File: src/rtl/grf_wb_queue_if.sv
// GRF writeback queue bus: pipeline WB request, mult/div handshake,
// registered GRF write port, hazard queries and occupancy.
// The slave modport is the queue; the master modport is whoever drives it.
interface grf_wb_queue_if #(
  parameter int unsigned PTR_W = 2
);
  logic             wb_we;
  logic [4:0]       wb_a3;
  logic [31:0]      wb_wd;
  logic [31:0]      wb_pc;
  logic             md_valid;
  logic             md_ready;
  logic [4:0]       md_a3;
  logic [31:0]      md_wd;
  logic [31:0]      md_pc;
  logic             grf_we;
  logic [4:0]       grf_a3;
  logic [31:0]      grf_wd;
  logic [31:0]      grf_pc;
  logic [4:0]       rd_a1;
  logic [4:0]       rd_a2;
  logic             busy1;
  logic             busy2;
  logic [PTR_W:0]   q_count;

  modport slave (
    input  wb_we, wb_a3, wb_wd, wb_pc,
    input  md_valid, md_a3, md_wd, md_pc,
    input  rd_a1, rd_a2,
    output md_ready,
    output grf_we, grf_a3, grf_wd, grf_pc,
    output busy1, busy2, q_count
  );

  modport master (
    output wb_we, wb_a3, wb_wd, wb_pc,
    output md_valid, md_a3, md_wd, md_pc,
    output rd_a1, rd_a2,
    input  md_ready,
    input  grf_we, grf_a3, grf_wd, grf_pc,
    input  busy1, busy2, q_count
  );
endinterface

File: src/rtl/grf_wb_queue.sv
// GRF write-port driver: merges the pipeline WB stage (priority) with a FIFO
// of mult/div results into one registered GRF write, and exposes a pending
// scoreboard for the hazard unit.
// Optional: define GRF_WBQ_TRACE_EN to print every issued GRF write.
module grf_wb_queue #(
  parameter int unsigned DEPTH = 4,
  parameter int unsigned PTR_W = 2
) (
  input logic           clk,
  input logic           reset,
  grf_wb_queue_if.slave bus
);

  localparam logic [PTR_W:0] FullCount = (PTR_W + 1)'(DEPTH);

  // Entry live bits are cleared on pop, so live implies occupied.
  logic             live_q [DEPTH];
  logic [4:0]       a3_q   [DEPTH];
  logic [31:0]      wd_q   [DEPTH];
  logic [31:0]      pc_q   [DEPTH];
  logic [PTR_W-1:0] rd_ptr_q, wr_ptr_q;
  logic [PTR_W:0]   count_q;

  logic             grf_we_q, grf_we_d;
  logic [4:0]       grf_a3_q, grf_a3_d;
  logic [31:0]      grf_wd_q, grf_wd_d;
  logic [31:0]      grf_pc_q, grf_pc_d;

  logic full, empty, push, pop, wb_issue;
  logic hit1, hit2;

  assign full     = (count_q == FullCount);
  assign empty    = (count_q == '0);
  assign wb_issue = bus.wb_we && (bus.wb_a3 != 5'd0);
  assign push     = bus.md_valid && !full;
  assign pop      = !wb_issue && !empty;

  // Issue selection: pipeline first, then FIFO head, else hold address/data.
  always_comb begin
    grf_we_d = 1'b0;
    grf_a3_d = grf_a3_q;
    grf_wd_d = grf_wd_q;
    grf_pc_d = grf_pc_q;
    if (wb_issue) begin
      grf_we_d = 1'b1;
      grf_a3_d = bus.wb_a3;
      grf_wd_d = bus.wb_wd;
      grf_pc_d = bus.wb_pc;
    end else if (!empty) begin
      grf_we_d = live_q[rd_ptr_q];
      grf_a3_d = a3_q[rd_ptr_q];
      grf_wd_d = wd_q[rd_ptr_q];
      grf_pc_d = pc_q[rd_ptr_q];
    end
  end

  // FIFO storage, pointers, occupancy and WAW kill.
  always_ff @(posedge clk or posedge reset) begin
    if (reset) begin
      for (int i = 0; i < int'(DEPTH); i++) begin
        live_q[PTR_W'(i)] <= 1'b0;
        a3_q[PTR_W'(i)]   <= '0;
        wd_q[PTR_W'(i)]   <= '0;
        pc_q[PTR_W'(i)]   <= '0;
      end
      rd_ptr_q <= '0;
      wr_ptr_q <= '0;
      count_q  <= '0;
    end else begin
      // The younger pipeline write supersedes queued writes to the same reg.
      for (int i = 0; i < int'(DEPTH); i++) begin
        if (wb_issue && live_q[PTR_W'(i)] && (a3_q[PTR_W'(i)] == bus.wb_a3)) begin
          live_q[PTR_W'(i)] <= 1'b0;
        end
      end
      if (pop) begin
        live_q[rd_ptr_q] <= 1'b0;
        rd_ptr_q         <= rd_ptr_q + 1'b1;
      end
      // Push comes last: a new entry is never killed by this cycle's WB write.
      if (push) begin
        live_q[wr_ptr_q] <= (bus.md_a3 != 5'd0);
        a3_q[wr_ptr_q]   <= bus.md_a3;
        wd_q[wr_ptr_q]   <= bus.md_wd;
        pc_q[wr_ptr_q]   <= bus.md_pc;
        wr_ptr_q         <= wr_ptr_q + 1'b1;
      end
      if (push && !pop) begin
        count_q <= count_q + 1'b1;
      end else if (pop && !push) begin
        count_q <= count_q - 1'b1;
      end
    end
  end

  // Registered GRF write port.
  always_ff @(posedge clk or posedge reset) begin
    if (reset) begin
      grf_we_q <= 1'b0;
      grf_a3_q <= '0;
      grf_wd_q <= '0;
      grf_pc_q <= '0;
    end else begin
      grf_we_q <= grf_we_d;
      grf_a3_q <= grf_a3_d;
      grf_wd_q <= grf_wd_d;
      grf_pc_q <= grf_pc_d;
    end
  end

  // Scoreboard over queued live entries; the output stage is not included.
  always_comb begin
    hit1 = 1'b0;
    hit2 = 1'b0;
    for (int i = 0; i < int'(DEPTH); i++) begin
      if (live_q[PTR_W'(i)] && (a3_q[PTR_W'(i)] == bus.rd_a1)) hit1 = 1'b1;
      if (live_q[PTR_W'(i)] && (a3_q[PTR_W'(i)] == bus.rd_a2)) hit2 = 1'b1;
    end
  end

  assign bus.busy1    = (bus.rd_a1 != 5'd0) && hit1;
  assign bus.busy2    = (bus.rd_a2 != 5'd0) && hit2;
  assign bus.md_ready = !full;
  assign bus.q_count  = count_q;
  assign bus.grf_we   = grf_we_q;
  assign bus.grf_a3   = grf_a3_q;
  assign bus.grf_wd   = grf_wd_q;
  assign bus.grf_pc   = grf_pc_q;

`ifdef GRF_WBQ_TRACE_EN
  // Trace each real write as it is loaded into the output stage.
  always_ff @(posedge clk) begin
    if (!reset && grf_we_d) begin
      $display("%d@%h: $%d <= %h", $time, grf_pc_d, grf_a3_d, grf_wd_d);
    end
  end
`endif

endmodule
File: src/flat_wrapper.sv
// flat-port wrapper written by rule: the top's interface ports become plain ports
module grf_wb_queue_flat 
#(
  parameter int unsigned DEPTH = 4,
  parameter int unsigned PTR_W = 2
)
  (clk, reset, bus_wb_we, bus_wb_a3, bus_wb_wd, bus_wb_pc, bus_md_valid, bus_md_a3, bus_md_wd, bus_md_pc, bus_rd_a1, bus_rd_a2, bus_md_ready, bus_grf_we, bus_grf_a3, bus_grf_wd, bus_grf_pc, bus_busy1, bus_busy2, bus_q_count);
  grf_wb_queue_if #(.PTR_W(PTR_W)) bus_i ();
  input logic clk;
  input logic reset;
  input wire logic [$bits(bus_i.wb_we)-1:0] bus_wb_we;
  input wire logic [$bits(bus_i.wb_a3)-1:0] bus_wb_a3;
  input wire logic [$bits(bus_i.wb_wd)-1:0] bus_wb_wd;
  input wire logic [$bits(bus_i.wb_pc)-1:0] bus_wb_pc;
  input wire logic [$bits(bus_i.md_valid)-1:0] bus_md_valid;
  input wire logic [$bits(bus_i.md_a3)-1:0] bus_md_a3;
  input wire logic [$bits(bus_i.md_wd)-1:0] bus_md_wd;
  input wire logic [$bits(bus_i.md_pc)-1:0] bus_md_pc;
  input wire logic [$bits(bus_i.rd_a1)-1:0] bus_rd_a1;
  input wire logic [$bits(bus_i.rd_a2)-1:0] bus_rd_a2;
  output wire logic [$bits(bus_i.md_ready)-1:0] bus_md_ready;
  output wire logic [$bits(bus_i.grf_we)-1:0] bus_grf_we;
  output wire logic [$bits(bus_i.grf_a3)-1:0] bus_grf_a3;
  output wire logic [$bits(bus_i.grf_wd)-1:0] bus_grf_wd;
  output wire logic [$bits(bus_i.grf_pc)-1:0] bus_grf_pc;
  output wire logic [$bits(bus_i.busy1)-1:0] bus_busy1;
  output wire logic [$bits(bus_i.busy2)-1:0] bus_busy2;
  output wire logic [$bits(bus_i.q_count)-1:0] bus_q_count;
  assign bus_i.wb_we = bus_wb_we;
  assign bus_i.wb_a3 = bus_wb_a3;
  assign bus_i.wb_wd = bus_wb_wd;
  assign bus_i.wb_pc = bus_wb_pc;
  assign bus_i.md_valid = bus_md_valid;
  assign bus_i.md_a3 = bus_md_a3;
  assign bus_i.md_wd = bus_md_wd;
  assign bus_i.md_pc = bus_md_pc;
  assign bus_i.rd_a1 = bus_rd_a1;
  assign bus_i.rd_a2 = bus_rd_a2;
  assign bus_md_ready = bus_i.md_ready;
  assign bus_grf_we = bus_i.grf_we;
  assign bus_grf_a3 = bus_i.grf_a3;
  assign bus_grf_wd = bus_i.grf_wd;
  assign bus_grf_pc = bus_i.grf_pc;
  assign bus_busy1 = bus_i.busy1;
  assign bus_busy2 = bus_i.busy2;
  assign bus_q_count = bus_i.q_count;
  grf_wb_queue #(.DEPTH(DEPTH), .PTR_W(PTR_W)) u_core (.clk(clk), .reset(reset), .bus(bus_i));
endmodule
File: config.mk
export PLATFORM = ihp-sg13g2
export DESIGN_NAME = grf_wb_queue_flat
export DESIGN_NICKNAME = d
export VERILOG_FILES = /design/src/rtl/grf_wb_queue_if.sv /design/src/rtl/grf_wb_queue.sv /design/src/flat_wrapper.sv
export SDC_FILE = /design/constraint.sdc
export NUM_CORES = 1
export LEC_CHECK = 0
export ABC_AREA = 1
export BUFFER_PORTS_ARGS = -buffer_cell sg13g2_buf_2
export CELL_PAD_IN_SITES_DETAIL_PLACEMENT = 0
export CELL_PAD_IN_SITES_GLOBAL_PLACEMENT = 1
export CORE_MARGIN = 30
export CORE_UTILIZATION = 40
export DETAILED_ROUTE_END_ITERATION = 10
export GPL_ROUTABILITY_DRIVEN = 0
export PLACE_DENSITY = 0.76
export SETUP_SLACK_MARGIN = 0.4
export SYNTH_ARGS = -nofsm -noshare
export SYNTH_HDL_FRONTEND = slang
export SYNTH_SLANG_ARGS = --single-unit
export TNS_END_PERCENT = 50
File: constraint.sdc
create_clock -name clk -period 12.25 [get_ports clk]
set_input_delay 1.8375 -clock clk [delete_from_list [all_inputs] [get_ports clk]]
set_output_delay 1.8375 -clock clk [all_outputs]
set_load 0.03 [all_outputs]
Word-level counts from Yosys, hierarchy flattened
Index checks and enable logic that the tools add are counted.
{"block": "word_totals", "register_bits": 357, "in_bits": 152, "elab_cells": 115}
{"block": "classes", "n_addsub": 4, "magnitude_cmp": 4, "n_eq_ne": 8, "n_mux": 42, "n_bitwise": 5, "n_reduce_logical": 29}
{"operator": "32-bit 2-to-1 mux", "n": 9}
{"operator": "128-bit bitwise mux", "n": 2}
{"operator": "32-bit binary-select mux with 2-bit select", "n": 2}
{"operator": "32-bit demux with 2-bit select", "n": 1}
{"operator": "5-bit equality test", "n": 6}
{"operator": "5-bit 2-to-1 mux", "n": 5}
{"operator": "20-bit bitwise mux", "n": 1}
{"operator": "5-bit nonzero test", "n": 4}
{"operator": "1-bit logical AND", "n": 17}
{"operator": "1-bit 2-to-1 mux", "n": 12}
{"operator": "5-bit binary-select mux with 2-bit select", "n": 1}
{"operator": "5-bit demux with 2-bit select", "n": 1}
{"operator": "4-bit 2-to-1 mux", "n": 2}
{"operator": "3-bit >= comparator (second input constant)", "n": 2}
{"operator": "3-bit by 1-bit less-than comparator with 1-bit output (second input constant)", "n": 2}
{"operator": "3-bit 2-to-1 mux", "n": 2}
{"operator": "2-bit NOT with 3-bit output", "n": 2}
{"operator": "1-bit logical NOT", "n": 5}
{"operator": "2-bit by 1-bit adder with 2-bit output (second input constant)", "n": 2}
{"operator": "4-bit bitwise AND", "n": 1}
{"operator": "4-bit bitwise mux", "n": 1}
{"operator": "1-bit demux with 2-bit select", "n": 2}
{"operator": "4-bit NOT", "n": 1}
{"operator": "3-bit by 1-bit adder with 3-bit output (second input constant)", "n": 1}
{"operator": "other kinds (8)", "n": 8}

Logic depth before layout (Yosys ltp)
Gate-level depths: netlist of run 1.
{"block": "depth", "depth_word": 10, "depth_mapped": 10, "mapped_depth_nobuf": 8}

Worst setup path before layout of run 1
Ideal clock, no wire load.
{"block": "synth_path", "kind": "in2reg", "from": "input port reset", "to": "register u_core.live_q[1] in the netlist's numbering", "arrival_time_ns": 5.465, "required_ns": 12.126, "path_slack_ns": 6.661, "cell_stages": 4, "cell_sequence": "inv_1 -> nand2_1 -> nor3_1 -> a21oi_1"}
{"element": "start, declared", "line": "flat_wrapper.sv:10", "text": "input logic reset;"}
{"element": "end signal, assigned by index", "line": "grf_wb_queue.sv:82", "text": "live_q[wr_ptr_q] <= (bus.md_a3 != 5'd0);"}
{"element": "end, declared", "line": "grf_wb_queue.sv:17", "text": "logic live_q [DEPTH];"}

Final worst setup path of run 1
{"block": "layout_path", "from": "input port bus_rd_a2[3]", "to": "output port bus_busy2"}
{"block": "layout_between", "elab_chain_len": 5, "word_cells_on_any_way": 8, "cone_classes": "eq/ne: 2; mux: 2; reduce/logical: 4"}
{"element": "start, declared", "line": "flat_wrapper.sv:20", "text": "input wire logic [$bits(bus_i.rd_a2)-1:0] bus_rd_a2;"}
{"element": "5-bit equality test", "line": "grf_wb_queue.sv:117", "text": "if (live_q[PTR_W'(i)] && (a3_q[PTR_W'(i)] == bus.rd_a2)) hit2 = 1'b1;"}
{"element": "1-bit logical AND", "line": "grf_wb_queue.sv:117"}
{"element": "1-bit 2-to-1 mux (2 in a row)", "line": "grf_wb_queue.sv:117"}
{"element": "1-bit logical AND *", "line": "grf_wb_queue.sv:122", "text": "assign bus.busy2 = (bus.rd_a2 != 5'd0) && hit2;"}
{"element": "end, declared", "line": "flat_wrapper.sv:27", "text": "output wire logic [$bits(bus_i.busy2)-1:0] bus_busy2;"}
Every way passes the cells marked *; elsewhere a longest branch is shown, timed or not.

==> results of run 1 <==
## routing by layer
layer   global-route usage [%]  vias to the layer above  share of wire, %
Metal1                       -                     6814                 -
Metal2                    17.5                     6043                53
Metal3                    12.2                      128                46
Metal4                  0.0302                        0               1.2
Metal5                       0                        -                 0
## layout make-up
cell class / instances / area (µm²) / share of cell area (%)
multi-input combinational: 1104 / 9860 / 28.4
clock buffer: 58 / 2410 / 6.95
sequential: 357 / 17500 / 50.3
timing repair buffer: 421 / 3470 / 9.98
tie: 140 / 1020 / 2.93
inverter: 90 / 492 / 1.42
## worst max-delay path, cell delays in order
cell and delay [ps]:
buf_2 70, inv_1 70, nor2_1 40, nor3_1 110
nand4_1 140, a21oi_1 100, buf_2 140
## state kept, by name, indices dropped and copies added, names as in the netlist
register            flops
u_core.pc_q           128
u_core.wd_q           128
u_core.bus.grf_pc      32
u_core.bus.grf_wd      32
u_core.a3_q            20
u_core.bus.grf_a3       5
u_core.live_q           4
u_core.bus.q_count      3
u_core.rd_ptr_q         2
u_core.wr_ptr_q         2
u_core.bus.grf_we       1
## report_power, final
part / switching (mW) / internal [mW] / total (mW)
Combinational: 0.671 / 0.409 / 1.08
Clock: 0.340 / 0.626 / 0.968
Sequential: 0.207 / 2.33 / 2.54
## metrics by stage
stage	power [mW]	worst slack (ps)	utilization, %	hold WS [ps]
finish	4.59	7900	46.6	287
global route	4.81	7800	46.6	300
CTS	4.61	7920	46.6	290
detailed placement	3.64	7920	43.3	282
global placement	3.61	7960	43.3	277
floorplan	3.34	6510	-	266
## cells by family after synthesis
| logic type | Yosys count | share of synthesized area (%) |
|---|---|---|
| AOI/OAI and AO/OA | 498 | 15.8 |
| xor gates and xnor gates | 24 | 1.16 |
| buffers and inverters | 221 | 9.27 |
| DFF | 357 | 58.0 |
| other | 1 | 0.0241 |
| and+or+nand+nor | 582 | 15.7 |
## cells in the final DEF (no fill, tap or decap), drive strengths merged
| cell type | count |
|---|---|
| a21oi | 281 |
| a22oi | 139 |
| and2 | 1 |
| buf | 479 |
| dfrbpq | 357 |
| inv | 90 |
| nand2 | 238 |
| nand2b | 4 |
| nand3 | 13 |
| nand3b | 69 |
| nand4 | 2 |
| nor2 | 231 |
| nor2b | 7 |
| nor3 | 14 |
| nor4 | 3 |
| o21ai | 78 |
| tiehi | 140 |
| xnor2 | 11 |
| xor2 | 13 |
## worst paths after layout
| check | to | slack (ps) | cells after the start |
|---|---|---|---|
| hold reg to reg | u_core.wd_q[5]$_DFFE_PP_ | 290 | 2 |
| hold / removal | u_core.wd_q[5]$_DFFE_PP_ | 290 | 2 |
| setup reg to reg | u_core.wd_q[86]$_DFFE_PP0P_ | 10120 | 11 |
| min in group asynchronous | u_core.pc_q[83]$_DFFE_PP0P_ | 1840 | 2 |
| setup / recovery | bus_busy2 | 7900 | 7 |
| max in group asynchronous | u_core.wd_q[127]$_DFFE_PP0P_ | 8760 | 9 |
==> impl_metrics.tcl, run 1 <==
set metrics [dict create \
    outcome "finished, final reports clean" \
    fin_worst_skew_ps 9.68 \
    hold_violations 0 \
    design_area_mm2 0.0347 \
    wl_per_cell_um 29.5 \
    fin_crit_ps 4350 \
    cp-end-kind "output port" \
    place_area_mm2 0.0323 \
    rsz0062_at_grt "no" \
    first_pass_iters 4 \
    cts_sinks 357 \
    synth_top_cells_by_count "357 x dfrbpq_1, 281 x a21oi_1, 232 x nand2_1" \
    wl_um 64000 \
    num_antenna_cells 0 \
    peakVddDrop_v 0.00178 \
    cp_max_fo 3 \
    clock_path_buffers 3 \
    ys_seq_area_share_pct 58.0 \
    viasPerCell 5.98 \
    die_area_mm2 0.112 \
    fin_crit_sh_pct 35.5 \
    critPathLaunch "bus_rd_a2[3]" \
    synth_area_leaders "dfrbpq_1 58%, a21oi_1 8.5%, nand2_1 5.6%" \
    metal4_wirelength_um 762 \
    fillerInstances 4476 \
    crit_type "in -> out" \
    yosysWarnings 5 \
    grt_usage_pct 7.31 \
    drc_errors 0 \
    syn-cell-area_mm2 0.0301 \
    gr-total-overflow 0 \
    antenna_left 0 \
    metal3_length_um 29500 \
    layout.nets 2320 \
    h-tree-depth 3 \
    start_util_pct 40.4 \
    cts-root-buf "buf_8" \
    synth.most_common_cell "dfrbpq_1" \
    cts_setup_buffers 0 \
    design.core.area_mm2 0.0746 \
    wl_metal2_um 33700 \
    syn_avg_cell_area_um2 17.9 \
    dieWidth_um 335 \
    critPathArrivalTime_ps 2510 \
    initialDrtViolationCount 514 \
    hp-class "reg -> reg" \
    port_buffers 227 \
    grt_pass1_wl_um 96600 \
    cts_made_buffers 54 \
    max_slew_margin_pct 84.8 \
    hpwlAfterDp_um 50200 \
    fmax_mhz 230 \
    drive_gt1_share_pct 13.7 \
    critPathLaunchType "input port" \
    grt_start_max_net_pins 9 \
    p_leak_nw 2680 \
    drv_slew 0 \
    cts_tree "done" \
    numPlacedInstances 2112 \
    worst_pin_slew_ps 380 \
    clock_latency_ps 340 \
    antenna_found_initial 0 \
    finalSetupViolCount 0 \
    final_cell_count_no_fill 2170 \
    hp-start "u_core.wd_q[5]$_DFFE_PP_" \
    io_pins 228 \
    n_tap_cell 0 \
    cts.clk_slew.worst_paths_ps 30 \
    vias 13000 \
    synth-seq-cells 357 \
    worst_r2r_startpoint "u_core.bus.q_count[0]$_DFFE_PP0P_" \
    ctsResizeCount 0 \
    postSynthCellCount 1683 \
    cts_hold_buf 0 \
    ys_types 27 \
    max-cap-violations 0 \
    p_per_area_mw_per_mm2 132 \
    fin_tns_setup_ps 0 \
    grt_pass1_vias 13800 \
    syn_to_final_growth_pct 15.2 \
    rows 72 \
    synth_flop_cell "dfrbpq_1" \
    die_h_um 335 \
    synth_top_area_share_pct 58.0 \
    drv_fanout 0 \
    yosys.area.top_type "dfrbpq_1" \
    required_ps 10410 \
]
Note: power is estimated with default switching activity, not from simulation.
==> run 2: changes to the inputs <==
==> constraint.sdc (replaced) <==
create_clock -name clk -period 4.07 [get_ports clk]
set_input_delay 0.6105 -clock clk [delete_from_list [all_inputs] [get_ports clk]]
set_output_delay 0.6105 -clock clk [all_outputs]
set_load 0.03 [all_outputs]
==> impl_metrics.tcl, run 2 (same netlist as run 1, synthesis figures left out) <==
set metrics [dict create \
    die_area_mm2 0.112 \
    cts-root-buf "buf_8" \
    grt_pass1_vias 13800 \
    drive_gt1_share_pct 13.8 \
    hp-class "reg -> reg" \
    port_buffers 227 \
    p_leak_nw 2680 \
    finalSetupViolCount 0 \
    rsz0062_at_grt "no" \
    outcome "finished, final reports clean" \
    design.core.area_mm2 0.0746 \
    drv_slew 0 \
    ctsResizeCount 0 \
    design_area_mm2 0.0348 \
    h-tree-depth 3 \
    fmax_mhz 502 \
    gr-total-overflow 0 \
    max_slew_margin_pct 83.0 \
    start_util_pct 40.4 \
    antenna_found_initial 0 \
    cts_made_buffers 54 \
    fin_worst_skew_ps 11.0 \
    critPathArrivalTime_ps 2190 \
    worst_pin_slew_ps 425 \
    crit_type "reg -> reg" \
    vias 13100 \
    cts_tree "done" \
    antenna_left 0 \
    viasPerCell 5.99 \
    wl_um 64500 \
    first_pass_iters 4 \
    num_antenna_cells 0 \
    n_tap_cell 0 \
    fin_crit_sh_pct 48.9 \
    place_area_mm2 0.0324 \
    clock_latency_ps 330 \
    cp-end-kind "flop" \
    dieWidth_um 335 \
    wl_per_cell_um 29.6 \
    cp_max_fo 8 \
    io_pins 228 \
    max-cap-violations 0 \
    cts.clk_slew.worst_paths_ps 30 \
    clock_path_buffers 3 \
    cts_sinks 357 \
    hold_violations 0 \
    p_per_area_mw_per_mm2 397 \
    syn_to_final_growth_pct 15.4 \
    required_ps 4270 \
    fin_tns_setup_ps 0 \
    critPathLaunchType "flop" \
    grt_pass1_wl_um 97800 \
    initialDrtViolationCount 586 \
    grt_usage_pct 7.36 \
    fin_crit_ps 1990 \
    drc_errors 0 \
    layout_common_cells "357 x dfrbpq_1, 281 x a21oi_1, 232 x nand2_1" \
    peakVddDrop_v 0.0137 \
    cts_setup_buffers 0 \
    rows 72 \
    final_common_cell "dfrbpq_1" \
    grt_start_max_net_pins 9 \
    layout.nets 2328 \
    reg_top3 "u_core.pc_q x128, u_core.wd_q x128" \
    die_h_um 335 \
    cts_hold_buf 0 \
    hpwlAfterDp_um 51600 \
    drv_fanout 0 \
]
==> run 2: changes by cell type in the layout (fill, tap and decap cells not counted), sizes merged <==
cell / delta
buf: +8
==> run 2: layout make-up <==
class	count	area, µm²
timing repair buffer	429	3530
sequential	357	17500
multi-input combinational	1104	9860
inverter	90	494
tie	140	1020
fill	4448	39800
clock buffer	58	2410
==> run 2: routing by layer <==
layer,track usage [%],part of all wire (%),wire length [µm]
Metal4,0,1.3,829
Metal2,18.0,54,34500
Metal3,12.0,45,29200
Metal5,0,0,0
==> run 2: worst max-delay path, stage by stage, from the launching register on <==
cell and delay (ps):
dfrbpq_1 240, nor2b_1 300, buf_1 250, buf_1 240, buf_1 240, buf_1 230, a22oi_1 90, a21oi_1 160
nand3b_1 110
==> run 2: final timing paths <==
check | startpoint | end | slack [ps] | cells after the start
max | u_core.rd_ptr_q[1]$_DFFE_PP0P_ | u_core.bus.grf_wd[17]$_DFFE_PP0P_ | 2080 | 8
max reg2reg | u_core.rd_ptr_q[1]$_DFFE_PP0P_ | u_core.bus.grf_wd[17]$_DFFE_PP0P_ | 2080 | 8
max in group asynchronous | reset | u_core.bus.grf_wd[8]$_DFFE_PP0P_ | 2340 | 6
min | u_core.wd_q[29]$_DFFE_PP_ | u_core.wd_q[29]$_DFFE_PP_ | 290 | 2
min in group asynchronous | reset | u_core.pc_q[80]$_DFFE_PP0P_ | 600 | 2
min reg2reg | u_core.wd_q[29]$_DFFE_PP_ | u_core.wd_q[29]$_DFFE_PP_ | 290 | 2
==> run 2: through the flow <==
stage	hold slack (ps)	setup slack (ps)	std cells	utilization [%]	total power [mW]
6_report	289	2080	2178	46.7	13.8
2_1_floorplan	266	1380	1822	-	10.0
3_3_place_gp	278	1860	2120	43.4	10.9
5_1_grt	298	1900	2178	46.7	14.5
4_1_cts	290	2050	2178	46.7	13.9
3_5_place_dp	281	1790	2120	43.4	11.0
==> run 2: power by group <==
part	internal (mW)	total [mW]	switching, mW
registers	7.02	7.65	0.624
clock network	1.88	2.90	1.01
logic	1.24	3.26	2.03
==> run 3: changes to the inputs <==
--- a/config.mk
+++ b/config.mk
@@ -13,7 +13,7 @@
 export CORE_UTILIZATION = 40
 export DETAILED_ROUTE_END_ITERATION = 10
 export GPL_ROUTABILITY_DRIVEN = 0
-export PLACE_DENSITY = 0.76
+export PLACE_DENSITY = 0.79
 export SETUP_SLACK_MARGIN = 0.4
 export SYNTH_ARGS = -nofsm -noshare
 export SYNTH_HDL_FRONTEND = slang
==> constraint.sdc (replaced) <==
create_clock -name clk -period 1.7 [get_ports clk]
set_input_delay 0.255 -clock clk [delete_from_list [all_inputs] [get_ports clk]]
set_output_delay 0.255 -clock clk [all_outputs]
set_load 0.03 [all_outputs]
==> impl_metrics.tcl, run 3 (same netlist as run 1, synthesis figures left out) <==
set metrics [dict create \
    critPathArrivalTime_ps 1080 \
    outcome "finished, final reports clean" \
    initialDrtViolationCount 625 \
    reg2reg_depth 8 \
    rows 72 \
    cts_sinks 357 \
    drv_fanout 0 \
    wl_per_cell_um 30.0 \
    hp-start "bus_md_a3[2]" \
    final_cell_count_no_fill 2261 \
    gr-total-overflow 0 \
    layout.nets 2411 \
    drc_errors 0 \
    final_common_cell "dfrbpq_1" \
    grt_usage_pct 7.71 \
    cts_made_buffers 54 \
    grt_pass1_vias 14100 \
    clock_path_buffers 3 \
    reg_top3 "u_core.pc_q x128, u_core.wd_q x128" \
    hp-class "in -> reg" \
    h-tree-depth 3 \
    whs_path_depth 3 \
    max-cap-violations 0 \
    antenna_left 0 \
    power_mw 33.9 \
    critPathLaunchType "flop" \
    fin_worst_skew_ps 10.2 \
    dieWidth_um 335 \
    max_slew_margin_pct 89.7 \
    r2r-end "u_core.bus.grf_pc[27]$_DFFE_PP0P_" \
    fin_crit_sh_pct 78.6 \
    grt_pass1_wl_um 101000 \
    io_pins 228 \
    fin_tns_setup_ps 0 \
    num_antenna_cells 0 \
    clock_latency_ps 340 \
    hold_violations 0 \
    grt_start_max_net_pins 9 \
    vias 13500 \
    fin_crit_ps 1340 \
    crit_type "reg -> out" \
    syn_to_final_growth_pct 19.5 \
    drive_gt1_share_pct 19.3 \
    worst_r2r_startpoint "u_core.bus.q_count[0]$_DFFE_PP0P_" \
    peakVddDrop_v 0.0150 \
    required_ps 1440 \
    wl_um 67800 \
    p_per_area_mw_per_mm2 942 \
    numPlacedInstances 2169 \
    p_leak_nw 2630 \
    cts-root-buf "buf_8" \
    design.core.area_mm2 0.0746 \
    antenna_found_initial 0 \
    cp_max_fo 4 \
    hpwlAfterDp_um 53300 \
    start_util_pct 40.4 \
    first_pass_iters 4 \
    layout_common_cells "343 x dfrbpq_1, 305 x buf_2, 281 x a21oi_1" \
    fillerInstances 4347 \
    rsz0062_at_grt "yes" \
    fmax_mhz 748 \
    n_tap_cell 0 \
    r2r_setup_slack_ps 480 \
    finalSetupViolCount 0 \
    cts.clk_slew.worst_paths_ps 30 \
    port_buffers 227 \
    die_area_mm2 0.112 \
    viasPerCell 5.99 \
    die_h_um 335 \
    drv_slew 0 \
    hold_path_end "u_core.a3_q[17]$_DFFE_PP0P_" \
    cp-end-kind "output port" \
    worst_pin_slew_ps 259 \
    cts_tree "done" \
]
==> run 3: cell count changes in the layout (fill, tap and decap cells not counted), moves of 4 or more <==
cell and delta:
buf_2 +76, buf_8 +16, dfrbpq_2 +14, inv_1 -4, dfrbpq_1 -14, buf_4 +19
buf_1 -28
==> run 3: worst max path at each step <==
| stage | endpoint | start | slack (ps) | cells past startpoint |
|---|---|---|---|---|
| after floorplan | u_core.a3_q[0]$_DFFE_PP_ | u_core.bus.q_count[0]$_DFFE_PP0P_ | 470 | 9 |
| after global placement | u_core.bus.grf_pc[8]$_DFFE_PP0P_ | bus_wb_a3[3] | 260 | 8 |
| after detailed placement | u_core.bus.grf_pc[12]$_DFFE_PP0P_ | bus_wb_a3[3] | 210 | 8 |
| after CTS | bus_busy1 | u_core.a3_q[16]$_DFFE_PP0P_ | 340 | 5 |
| after global routing | bus_busy2 | u_core.a3_q[11]$_DFFE_PP0P_ | 270 | 6 |
| final | bus_busy2 | u_core.a3_q[11]$_DFFE_PP0P_ | 360 | 6 |
==> run 3: stage by stage <==
step / setup slack, ps / util (%) / hold slack (ps) / cell area [µm²]
after floorplan: 473 / - / 266 / 31200
after global placement: 258 / 44.3 / 278 / 33000
after CTS: 345 / 48.0 / 66.0 / 35800
final: 363 / 48.3 / 104 / 36000
after global routing: 275 / 48.3 / 47.2 / 36000
after detailed placement: 214 / 44.3 / 281 / 33000
==> run 3: layout make-up <==
class | instances | area [µm²] | area share (%)
Sequential cell | 357 | 17500 | 48.6
Tie cell | 140 | 1020 | 2.82
Inverter | 90 | 515 | 1.43
Timing Repair Buffer | 512 | 4670 | 13.0
Multi-Input combinational cell | 1104 | 9890 | 27.5
Clock buffer | 58 | 2410 | 6.70
==> run 3: worst max-delay path, cell delays in order (launching register included) <==
cell and delay (ps):
dfrbpq_2 200, inv_4 30, o21ai_1 90, nor3_2 100
nand3_1 100, a21oi_1 90, buf_2 130
==> run 3: what timing repair did <==
action,in CTS,in global routing
gates resized for setup,47,48
pin swaps,9,16
endpoints found under the setup margin,178,279
setup buffers,23,11
hold buffers,0,0
==> run 3: layer usage <==
metal   vias up  track usage [%]  routed length [µm]
Metal1     7007                -                   -
Metal2     6312             19.0               36500
Metal3      223             12.4               30000
Metal4        2           0.0604                1260
Metal5        -                0                   2
==> run 3: report_power, final <==
group	internal, mW	switching [mW]	total [mW]
Sequential	16.8	1.48	18.3
Combinational	3.51	5.13	8.64
Clock	4.51	2.46	6.97
Total	24.9	9.07	33.9
